$ cat src/rtl/fetch.sv
// Instruction fetch: one outstanding imem request feeding a small decode FIFO.
// Define FETCH_PREFETCH_BUF_EN for a 2-entry buffer; default build uses 1 entry.
module fetch #(
    parameter logic [15:0] RESET_PC = 16'h3000
) (
    input  logic        clock,
    input  logic        reset,
    input  logic        enable_fetch,
    input  logic        br_taken,
    input  logic [15:0] taddr,
    output logic        imem_req,
    output logic [15:0] imem_addr,
    input  logic        imem_ack,
    input  logic [15:0] imem_rdata,
    output logic        instr_valid,
    output logic [15:0] instr_dout,
    output logic [15:0] npc_out,
    input  logic        enable_decode,
    output logic [15:0] pc
);

`ifdef FETCH_PREFETCH_BUF_EN
    localparam int unsigned DEPTH = 2;
`else
    localparam int unsigned DEPTH = 1;
`endif
    localparam int unsigned PTR_W = (DEPTH > 1) ? $clog2(DEPTH) : 1;
    localparam int unsigned CNT_W = $clog2(DEPTH + 1);

    localparam logic [0:0] S_IDLE = 1'b0;
    localparam logic [0:0] S_REQ  = 1'b1;

    typedef struct packed {
        logic [15:0] instr;
        logic [15:0] npc;
    } entry_t;

    logic [0:0]       state, state_nx;
    logic [15:0]      pc_nx;
    logic             imem_req_nx;
    logic [15:0]      imem_addr_nx;
    logic             squash, squash_nx;
    logic [CNT_W-1:0] count, count_nx;
    logic [PTR_W-1:0] rd_ptr, rd_ptr_nx;
    logic [PTR_W-1:0] wr_ptr, wr_ptr_nx;
    logic             push_c;
    logic             pop_c;
    logic             space_c;
    entry_t           push_data_c;
    entry_t           head_c;
    entry_t           mem [DEPTH];

    function automatic logic [PTR_W-1:0] ptr_inc(input logic [PTR_W-1:0] p);
        return (p == PTR_W'(DEPTH - 1)) ? '0 : p + PTR_W'(1);
    endfunction

    // Head of the buffer; outputs read as zero whenever the buffer is empty
    assign head_c      = mem[rd_ptr];
    assign instr_valid = (count != '0);
    assign instr_dout  = instr_valid ? head_c.instr : 16'h0000;
    assign npc_out     = instr_valid ? head_c.npc   : 16'h0000;

    assign pop_c   = instr_valid && enable_decode && !br_taken;
    // A slot being freed this cycle may be reserved by the new request
    assign space_c = (count < CNT_W'(DEPTH)) || (instr_valid && enable_decode);

    // Request sequencing, redirect and squash handling
    always_comb begin
        state_nx     = state;
        pc_nx        = pc;
        imem_req_nx  = imem_req;
        imem_addr_nx = imem_addr;
        squash_nx    = squash;
        push_c       = 1'b0;
        push_data_c  = '{instr: imem_rdata, npc: imem_addr + 16'd1};
        case (state)
            S_IDLE: begin
                if (br_taken) begin
                    pc_nx = taddr;
                end else if (enable_fetch && space_c) begin
                    state_nx     = S_REQ;
                    imem_req_nx  = 1'b1;
                    imem_addr_nx = pc;
                end
            end
            S_REQ: begin
                if (imem_ack) begin
                    state_nx    = S_IDLE;
                    imem_req_nx = 1'b0;
                    squash_nx   = 1'b0;
                    if (br_taken) begin
                        pc_nx = taddr;
                    end else if (!squash) begin
                        push_c = 1'b1;
                        pc_nx  = imem_addr + 16'd1;
                    end
                end else if (br_taken) begin
                    squash_nx = 1'b1;
                    pc_nx     = taddr;
                end
            end
            default: begin
                state_nx    = S_IDLE;
                imem_req_nx = 1'b0;
            end
        endcase
    end

    // Buffer occupancy and pointers; a redirect empties the buffer outright
    always_comb begin
        count_nx  = count;
        rd_ptr_nx = rd_ptr;
        wr_ptr_nx = wr_ptr;
        if (br_taken) begin
            count_nx  = '0;
            rd_ptr_nx = '0;
            wr_ptr_nx = '0;
        end else begin
            if (push_c) wr_ptr_nx = ptr_inc(wr_ptr);
            if (pop_c)  rd_ptr_nx = ptr_inc(rd_ptr);
            if (push_c && !pop_c)      count_nx = count + CNT_W'(1);
            else if (pop_c && !push_c) count_nx = count - CNT_W'(1);
        end
    end

    always_ff @(posedge clock) begin
        if (!reset) begin
            state     <= S_IDLE;
            pc        <= RESET_PC;
            imem_req  <= 1'b0;
            imem_addr <= 16'h0000;
            squash    <= 1'b0;
            count     <= '0;
            rd_ptr    <= '0;
            wr_ptr    <= '0;
        end else begin
            state     <= state_nx;
            pc        <= pc_nx;
            imem_req  <= imem_req_nx;
            imem_addr <= imem_addr_nx;
            squash    <= squash_nx;
            count     <= count_nx;
            rd_ptr    <= rd_ptr_nx;
            wr_ptr    <= wr_ptr_nx;
        end
    end

    // Buffer storage needs no reset: reads are masked while empty
    always_ff @(posedge clock) begin
        if (push_c) mem[wr_ptr] <= push_data_c;
    end

endmodule

$ cat config.mk
export PLATFORM = asap7
export DESIGN_NAME = fetch
export DESIGN_NICKNAME = d
export VERILOG_FILES = /design/src/rtl/fetch.sv
export SDC_FILE = /design/constraint.sdc
export NUM_CORES = 1
export LEC_CHECK = 0
export BUFFER_PORTS_ARGS = -buffer_cell BUFx2_ASAP7_75t_R
export CORE_MARGIN = 0.5
export CORE_UTILIZATION = 40
export CORNER = TC
export DETAILED_ROUTE_END_ITERATION = 12
export PLACE_DENSITY = 0.67
export SLEW_MARGIN = 0
export SYNTH_ARGS = -nofsm -noshare
export SYNTH_HDL_FRONTEND = slang
export SYNTH_SLANG_ARGS = --single-unit
$ cat constraint.sdc
# times in ps, capacitances in fF
create_clock -name clock -period 278 [get_ports clock]
set_clock_uncertainty 20 [all_clocks]
set_input_delay 69.5 -clock clock [delete_from_list [all_inputs] [get_ports clock]]
set_output_delay 69.5 -clock clock [all_outputs]
set_load 3 [all_outputs]
**Word-level counts from Yosys, hierarchy flattened**

Memory sizes are Yosys's and may differ from the RTL's.
Index checks and enable logic that the tools add are counted.

- Output and inout port bits: 66
- Register bits: 36
- Memory bits (writable): 32
- Memories kept: 1
- Word-level logic and storage cells: 58

Memory list:

| memory | depth | bits a word | read ports | clocked after Yosys merged registers in | wr ports | RTL line | RTL |
|---|---|---|---|---|---|---|---|
| mem | 1 | 32 | 1 | 0 | 1 | 51 | `entry_t mem [DEPTH];` |

- Magnitude comparators: 1
- Eq/ne operators: 4
- Reductions and logical operators: 15
- Multiplexer cells: 25
- Add/subtract/negate cells: 3
- Bitwise logic cells: 3

Operators by type and width:

| cell | number |
|---|---|
| 2-to-1 mux 16 bit | 6 |
| one-hot mux 16 bit (2 select lines) | 1 |
| adder 16 x 1 -> 16 bit (second input constant) | 1 |
| 2-to-1 mux 1 bit | 16 |
| inequality test 2 bit (second input constant) | 3 |
| AND reduction 3 bit | 2 |
| logical AND 1 bit | 5 |
| inequality test 4 bit (second input constant) | 1 |
| one-hot mux 1 bit (2 select lines) | 2 |
| nonzero test 2 bit | 2 |
| zero test 1 bit | 3 |
| NOT 1 bit | 3 |
| AND reduction 2 bit | 1 |
| OR reduction 2 bit | 1 |
| adder 1 bit (second input constant) | 1 |
| logical OR 1 bit | 1 |
| < comparator 1 bit (second input constant) | 1 |
| subtractor 1 bit (second input constant) | 1 |

**Depth between registers and ports, before layout**

Gate-level depths: netlist of the first run.

- Depth after elaboration: 8
- Depth in mapped cells: 7
- Depth with buffers taken out: 5

**Worst setup path after synthesis of the first run**

OpenSTA, ideal clock, no wires.

- Kind: register -> register
- Start: reg imem_addr[0]
- End: mem mem[0][15] in the netlist's numbering
- Path buffers: 1
- Clock period less this slack: 297.1 ps
- Arrival: 271.4 ps
- Setup time: 5.7 ps
- Cell stages (with the launch flop): 7
- Path slack: -19.1 ps
- Required time: 252.3 ps
- Cell sequence: DFFHQNx1 -> OR5x1 -> BUFx6f -> OR4x1 -> OR5x1 -> AND3x1 -> AO21x2

- Longest elaborated chain between the ends: 1

Ends and longest elaborated chain:

| element | RTL line | RTL |
|---|---|---|
| start, declared | 12 | `output logic [15:0] imem_addr,` |
| start signal, assigned | 140 | `imem_addr <= imem_addr_nx;` |
| adder 16 x 1 -> 16 bit | 75 | `push_data_c = '{instr: imem_rdata, npc: imem_addr + 16'd1};` |
| end, declared | 51 |  |

Every way passes these cells.

**Worst setup path in the final report of the first run**

- Start: reg count (netlist: instr_valid)
- End: out npc_out[14]

- Longest elaborated chain between the ends: 1

Ends and longest elaborated chain:

| element | RTL line | RTL |
|---|---|---|
| start, declared | 43 | `logic [CNT_W-1:0] count, count_nx;` |
| start signal, assigned | 142 | `count <= count_nx;` |
| 2-to-1 mux 16 bit | 61 | `assign npc_out = instr_valid ? head_c.npc : 16'h0000;` |
| end, declared | 17 | `output logic [15:0] npc_out,` |

Every way passes these cells.

==> metrics.txt, run 1 <==
Placeable Area=roughly 110 sq um; H-tree depth=3; final worst slack=-28.88 ps; vias per cell=6.261; Post-Synthesis Cells=357; Simple-Gate Fraction of Synth Area=0.2383; Core Util, Final=0.5392; Worst-Skew Late Latency=63 ps; unrepaired setup endpoints after global routing=yes; crit path launch type=register; HP Start=imem_rdata[9]; HP Class=in -> reg; grt total ovfl=0; DP Worst Slack=-15.47 ps; setup tns final=-915.3 ps; outcome=finished, violations left; crit-path max FO=33; synthesized flop and latch total=68; commonest non-fill, non-tap cell in the layout=BUFx2; maximum vdd ir drop=roughly 6.3 mV; crit share post-route=1.104; Adder-Cell Fraction of Synth Area=0; Synth Area per Inst=0.1291 sq um; Worst-path clk slew=around 23 ps; Max Transition Viols Final=0; pin count of the biggest net entering global routing=34; PnR Total Power=839.2 uW; Design Area, Final=between 60 and 70 sq um; most frequent cells in the layout=97 x BUFx2, 65 x DFFHQNx1, 61 x NOR2x1; Area after DPL=57.21 sq um; IO Port Bufs=103; Final Wtd Congestion=0.5548; CP Capture Type=output pin; fin cells=570; Iter 0 DRT Violations=81; share of cells above drive strength 1=0.4715; Die H=11.73 um; CP peak stage delay=roughly 70 ps; CP Cell Sequence=BUFx12f, NOR2x1, BUFx2; PD cells=13,820 nW/um^2; Synth area leader=DFFHQNx1; Maximum Capacitance Violations=0; CTS tree=built; Filler cells=598; Max transition margin=0.7984; leakage=58.08 nW; area fraction in compound gates after synthesis=0.2085; P&R area growth vs syn=31.77%; CP required=around 190 ps; Syn. warnings=1; vias in the first global route=3,317; # diodes=0; synthesized net count=395; worst setup path start=instr_valid$_SDFFE_PP0P_; drt pass-1 iters=3; library cells used by synthesis=32; Die ar.=between 100 and 150 sq um; Starting Density=0.4092; WL per Instance=1.688 um; Worst Tran Pin Value=roughly 65 ps; WHS=~5.4 ps; Post-Route WL=962 um; Final Hold Vio Count=0; first-pass GRT wire length=1529 um; Root Buffer=BUFx4; Nets=around 530; FMAX=3259 MHz; sequential area share after synthesis=0.4304; endpoints failing setup=between 40 and 50; Placed Cells=546; Final Critical Period=306.9 ps; FP Rows=39; CP bufs+invs=2; CP Data Arrival Time=217 ps; CP max-delay cell=DFFHQNx2; Remaining DRCs=0; failing checks=negative setup slack; CP Class=reg -> out; Total Routing Usage GR=0.08813; Crit path max-delay family=flip-flops; Netlist Area Pre-Place=46.07 sq um; vias post-DR=~3,600; xor/xnor share of the synthesized area=0.03608; Clock Path Buffers=2; DPL Wire Length=731 um; RR Startpoint=imem_addr[4]$_SDFFE_PN0P_; Ports=104; CTS Sinks=68; total CTS buffers=9; Antenna Nets Post-Route=0; hold_buf cts=0; top-area cell type share of the netlist area=0.4304; die width=11.73 um; largest cells by area after synthesis=DFFHQNx1 43%, NOR2x1 12%, AO21x1 6.6%; largest family of logic cells by synthesized area=simple AND/OR/NAND/NOR gates
## synth_stat cells
cell / instances
AO221x1: 2
BUFx6f: 1
OAI21x1: 4
AOI21x1: 2
AO21x2: 1
NOR2x1: 61
OR4x2: 1
AO222x2: 5
AND4x1: 2
AO31x2: 1
OR3x1: 6
DFFHQNx1: 68
OR2x2: 3
XOR2x2: 1
BUFx2: 24
XNOR2x2: 5
XNOR2x1: 4
AO22x1: 6
AND3x1: 6
OR4x1: 5
OA21x2: 12
AO21x1: 35
AND5x1: 1
OA211x2: 19
OR5x1: 4
INVx1: 44
BUFx3: 2
AND2x4: 1
AND2x2: 9
AO32x1: 1
NOR3x1: 2
NAND2x1: 19
## layout make-up
type                    instances  area (sq um)  area share
multi-input cells             218         22.26      0.3667
flip-flops and latches         68         19.87      0.3273
repair buffers                146         11.77      0.1938
clock buffers                  14         2.318     0.03818
well taps                      78         2.274     0.03746
inverters                      44         2.041     0.03362
clock inverters                 2        0.1750    0.002882
## layer usage
| metal | track usage | share of wire | wire (um) | vias to the layer above |
|---|---|---|---|---|
| M7 | 0 | 0 | 0 | - |
| M6 | 0 | 0 | 0 | 0 |
| M5 | 0.03708 | 0.041 | 39 | 0 |
| M4 | 0.02709 | 0.10 | 98 | 60 |
| M1 | - | - | - | 1438 |
| M2 | 0.2149 | 0.41 | 397 | 1835 |
| M3 | 0.1571 | 0.44 | 427 | 236 |
## path summary, 6_finish.rpt
| kind | to | slack (ps) | depth (start not counted) |
|---|---|---|---|
| setup / recovery | npc_out[14] | -29 | 3 |
| setup reg to reg | pc[14]$_SDFFE_PN0P_ | -18 | 5 |
| hold / removal | mem[0][25]$_DFFE_PP_ | 5 | 2 |
| hold reg to reg | mem[0][1]$_DFFE_PP_ | 47 | 2 |
## logic make-up after synthesis
| kind of cell | after synthesis |
|---|---|
| and+or+nand+nor | 120 |
| AOI/OAI and AO/OA | 88 |
| buffers and inverters | 71 |
| DFF | 68 |
| xor gates and xnor gates | 10 |
## state kept, by name, summed over array words and instances, names as in the netlist
| name | cells |
|---|---|
| imem_req | 1 |
| imem_addr | 16 |
| mem | 32 |
| instr_valid | 1 |
| state | 1 |
| squash | 1 |
| pc | 16 |
## where the power goes
group	switching, mW	total (mW)	internal, mW
combinational	0.0688	0.158	0.0889
clock	0.109	0.279	0.169
sequential	0.0391	0.403	0.364
total	0.217	0.839	0.622
## what timing repair did
| action | 4_1_cts | 5_1_grt |
|---|---|---|
| endpoints found under the hold margin | 0 | 0 |
| setup buffers | 4 | 5 |
| endpoints found under the setup margin | 50 | 55 |
| gates resized for setup | 8 | 10 |
| pin swaps | 10 | 7 |
(Power assumes the default switching activity.)
==> run 2, diff against run 1 <==
Settings changed: HOLD_SLACK_MARGIN from default to 15.0.
==> metrics.txt, run 2 (synthesis gave the netlist of run 1 again) <==
Worst-path clk slew=approximately 23 ps; CTS tree=built; biggest regs=mem: 32 flops, imem_addr: 16 flops, pc: 16 flops; Ports=104; worst hold stages=3; vias post-DR=3,606; failing checks=negative setup slack; H-tree depth=3; final worst slack=-29.50 ps; Worst-Skew Late Latency=63 ps; crit-path max FO=33; Die H=11.73 um; CTS Sinks=68; vias per cell=6.122; WHS=22.01 ps; pin count of the biggest net entering global routing=34; Worst Tran Pin Value=64.86 ps; WL per Instance=1.659 um; Root Buffer=BUFx4; die width=11.73 um; grt total ovfl=0; PnR Total Power=843.6 uW; vias in the first global route=3,415; FMAX=around 3300 MHz; drt pass-1 iters=4; Max transition margin=0.7973; maximum vdd ir drop=6.276 mV; Iter 0 DRT Violations=78; Final Hold Vio Count=0; DP Worst Slack=-15.47 ps; unrepaired setup endpoints after global routing=yes; Final Wtd Congestion=between 0.5 and 0.6; share of cells above drive strength 1=0.4912; IO Port Bufs=103; crit path launch type=register; Nets=544; Total Routing Usage GR=0.08954; P&R area growth vs syn=34.78%; CP required=roughly 190 ps; commonest non-fill, non-tap cell in the layout=BUFx2; setup tns final=-909.2 ps; Die ar.=between 100 and 150 sq um; Most flops, register=mem; CP Capture Type=output pin; FP Rows=39; DPL Wire Length=731 um; first-pass GRT wire length=1556 um; Antenna Nets Post-Route=0; CP Class=reg -> out; CP Data Arrival Time=218 ps; Post-Route WL=between 900 and 1000 um; max reg flops=32; HP Class=in -> reg; most frequent cells in the layout=116 x BUFx2, 65 x DFFHQNx1, 61 x NOR2x1; PD cells=13,580 nW/um^2; Starting Density=0.4092; Remaining DRCs=0; # diodes=0; Maximum Capacitance Violations=0; endpoints failing setup=44; outcome=finished, violations left; total CTS buffers=9; r2r worst-path depth=5; leakage=slightly below 60 nW; crit share post-route=1.106; Placeable Area=112.6 sq um; Final Critical Period=just over 300 ps; Max Transition Viols Final=0; Clock Path Buffers=2
-- run 2: through the flow --
| stage | cell area, sq um | cells | util |
|---|---|---|---|
| after floorplan | 46.07 | 357 | - |
| after global placement | 57.21 | 546 | 0.5082 |
| after detailed placement | 57.21 | 546 | 0.5082 |
| after CTS | 61.53 | 584 | 0.5465 |
| after global routing | 62.10 | 589 | 0.5515 |
| final | 62.10 | 589 | 0.5515 |
-- run 2: path summary, 6_finish.rpt --
path	startpoint	to	slack (ps)
max	instr_valid$_SDFFE_PP0P_	npc_out[14]	-29
min	imem_rdata[9]	mem[0][25]$_DFFE_PP_	22
max reg2reg	imem_addr[4]$_SDFFE_PN0P_	pc[14]$_SDFFE_PN0P_	-17
min reg2reg	mem[0][1]$_DFFE_PP_	mem[0][1]$_DFFE_PP_	47
-- run 2: where the power goes --
group | switching, mW | total, mW | leakage (nW) | internal [mW]
logic | 0.0699 | 0.162 | 40.4 | 0.0922
registers | 0.0391 | 0.403 | 15.5 | 0.364
clock network | 0.109 | 0.279 | 3.46 | 0.169
-- run 2: repair_timing --
item / CTS / global route
gates cloned: 0 / 0
setup buffers: 4 / 5
endpoints found under the setup margin: 50 / 55
hold buffers: 18 / 1
pin swaps: 10 / 7
resized for setup: 8 / 10
endpoints found under the hold margin: 18 / 1
-- run 2: metal layers --
layer  GRT usage  up-vias  wire length, um
M7             0        -                0
M6             0        0                0
M5       0.03769        0               37
M4       0.02621       62              100
M3        0.1625      239              439
M2        0.2160     1830              400
M1             -     1475                -
-- run 2: worst max-delay path, stage by stage (launching register included) --
cell and delay (ps):
DFFHQNx2 66, BUFx12f 30, NOR2x1 20, BUFx2 27
-- run 2: cell type report --
class	instances	area, sq um
fill	601	50.49
sequential	68	19.87
clock inverter	2	0.1750
tap	78	2.274
inverter	44	2.041
multi-input combinational	218	22.26
clock buffer	14	2.318
timing repair buffer	165	13.15
==> run 3, diff against run 2 <==
Settings changed: PLACE_DENSITY 0.67 to 0.65, TNS_END_PERCENT from default to 1.
Clock period 278 ps to 310 ps, I/O delays scaled along.
==> metrics.txt, run 3 (synthesis gave the netlist of run 1 again) <==
Most flops, register=mem; endpoints failing setup=25; Post-Route WL=about 970 um; Crit path max-delay family=flip-flops; pin count of the biggest net entering global routing=33; grt total ovfl=0; P_sw=188.3 uW; P&R area growth vs syn=30.32%; DP Worst Slack=14.65 ps; Die ar.=between 100 and 150 sq um; HP Start=taddr[12]; CP max-delay cell=DFFHQNx2; crit-path max FO=27; Antenna Nets Post-Route=0; CP Capture Type=output pin; leakage=56.97 nW; Clock Path Buffers=2; Nets=520; Remaining DRCs=0; Max transition margin=0.7047; commonest non-fill, non-tap cell in the layout=BUFx2; # diodes=0; Clk network pwr share=0.285; Ports=104; Total Routing Usage GR=0.08872; DPL Wire Length=~700 um; Max Transition Viols Final=0; sw frac=0.2693; H-tree depth=3; r2r worst-path depth=5; CTS tree=built; Starting Density=0.4092; Comb pwr share=0.195; CP required=213 ps; share of cells above drive strength 1=0.4497; max reg flops=32; Final Critical Period=314.4 ps; Post-CTS Setup Bufs=0; vias per cell=6.149; Die H=11.73 um; crit path launch type=register; drt pass-1 iters=4; R2R Path End=mem[0][15]$_DFFE_PP_; Hold Path Sink=pc[12]$_SDFFE_PN1P_; Final Wtd Congestion=0.5456; vias in the first global route=3,308; Iter 0 DRT Violations=73; unrepaired setup endpoints after global routing=yes; Root Buffer=BUFx4; sequential group share of total power=0.520; IO Port Bufs=103; Int Pwr=510.7 uW; PnR Total Power=around 700 uW; maximum vdd ir drop=6.045 mV; worst setup path start=instr_valid$_SDFFE_PP0P_; biggest regs=mem: 32 flops, imem_addr: 16 flops, pc: 16 flops; most frequent cells in the layout=93 x BUFx2, 66 x DFFHQNx1, 59 x NOR2x1; FMAX=3180 MHz; first-pass GRT wire length=approximately 1500 um; CP Data Arrival Time=approximately 220 ps; die width=11.73 um; worst hold stages=2; Placeable Area=112.6 sq um; RR Startpoint=imem_addr[2]$_SDFFE_PN0P_; Worst Tran Pin Value=94.50 ps; crit share post-route=1.014; vias post-DR=3,474; FP Rows=39; CP peak stage delay=74 ps; Worst-Skew Late Latency=between 60 and 70 ps; CTS Sinks=between 60 and 70; outcome=finished, violations left; final worst slack=-4.445 ps; total CTS buffers=9; PD cells=11,640 nW/um^2; Worst-path clk slew=23 ps; Maximum Capacitance Violations=0; CP Class=reg -> out; CP bufs+invs=2; failing checks=negative setup slack; WL per Instance=1.712 um; CP Cell Sequence=BUFx12f, NOR2x1, BUFx3; HP Class=in -> reg; Final Hold Vio Count=0; reg2reg setup slack=11 ps
[run 3: changes by cell type in the layout (fill, tap and decap cells not counted), sizes merged]
cell | before | now
BUF | 179 | 155
[run 3: what timing repair did]
item                       in CTS  in global routing
hold buffers                   16                  0
resized for setup              29                  4
setup endpoints to repair      27                 34
pin swaps                       0                  0
hold endpoints to repair       16                  0
[run 3: power groups by stage]
stage               registers, mW  clock network (mW)  logic (mW)
floorplan                   0.370                   0       0.103
global placement            0.373                   0       0.131
detailed placement          0.373                   0       0.132
CTS                         0.363               0.203       0.137
global route                0.366               0.211       0.143
finish                      0.363               0.199       0.137
[run 3: per-stage QoR]
| step | TNS, ps | hold WS, ps | utilization | area, sq um | instances |
|---|---|---|---|---|---|
| after floorplan | 0 | 45.20 | - | 46.07 | 357 |
| after global placement | 0 | 47.08 | 0.4996 | 56.25 | 533 |
| after detailed placement | 0 | 46.78 | 0.4996 | 56.25 | 533 |
| after CTS | -37.01 | 19.59 | 0.5320 | 59.89 | 565 |
| after global routing | -336.6 | 16.40 | 0.5333 | 60.04 | 565 |
| final | -64.95 | 21.56 | 0.5333 | 60.04 | 565 |
[run 3: worst max-delay path by stage]
| stage | to | slack (ps) | cells after the start |
|---|---|---|---|
| 2_1_floorplan | mem[0][15]$_DFFE_PP_ | 13 | 6 |
| 3_3_place_gp | mem[0][15]$_DFFE_PP_ | 17 | 5 |
| 3_5_place_dp | mem[0][15]$_DFFE_PP_ | 15 | 5 |
| 4_1_cts | npc_out[14] | -4 | 3 |
| 5_1_grt | npc_out[12] | -13 | 3 |
| 6_report | instr_dout[3] | -4 | 3 |
[run 3: per-layer routing]
metal	GRT usage	routed length [um]
M2	0.2120	398
M3	0.1641	432
M4	0.03033	99
M5	0.03070	36
M6	0	0
M7	0	0
[run 3: worst register-to-register path, stage delays in order, from the launching register on]
cell	delay [ps]
DFFHQNx1	56
OR5x1	70
OR4x1	55
OR5x1	49
AND3x1	20
AO21x2	25
[run 3: final cells by class]
class | count | area [sq um]
inverter | 44 | 1.925
sequential | 68 | 19.86
clock buffer | 14 | 1.779
multi-input combinational | 218 | 22.37
fill | 624 | 52.55
clock inverter | 2 | 0.1458
tap | 78 | 2.274
timing repair buffer | 141 | 11.69
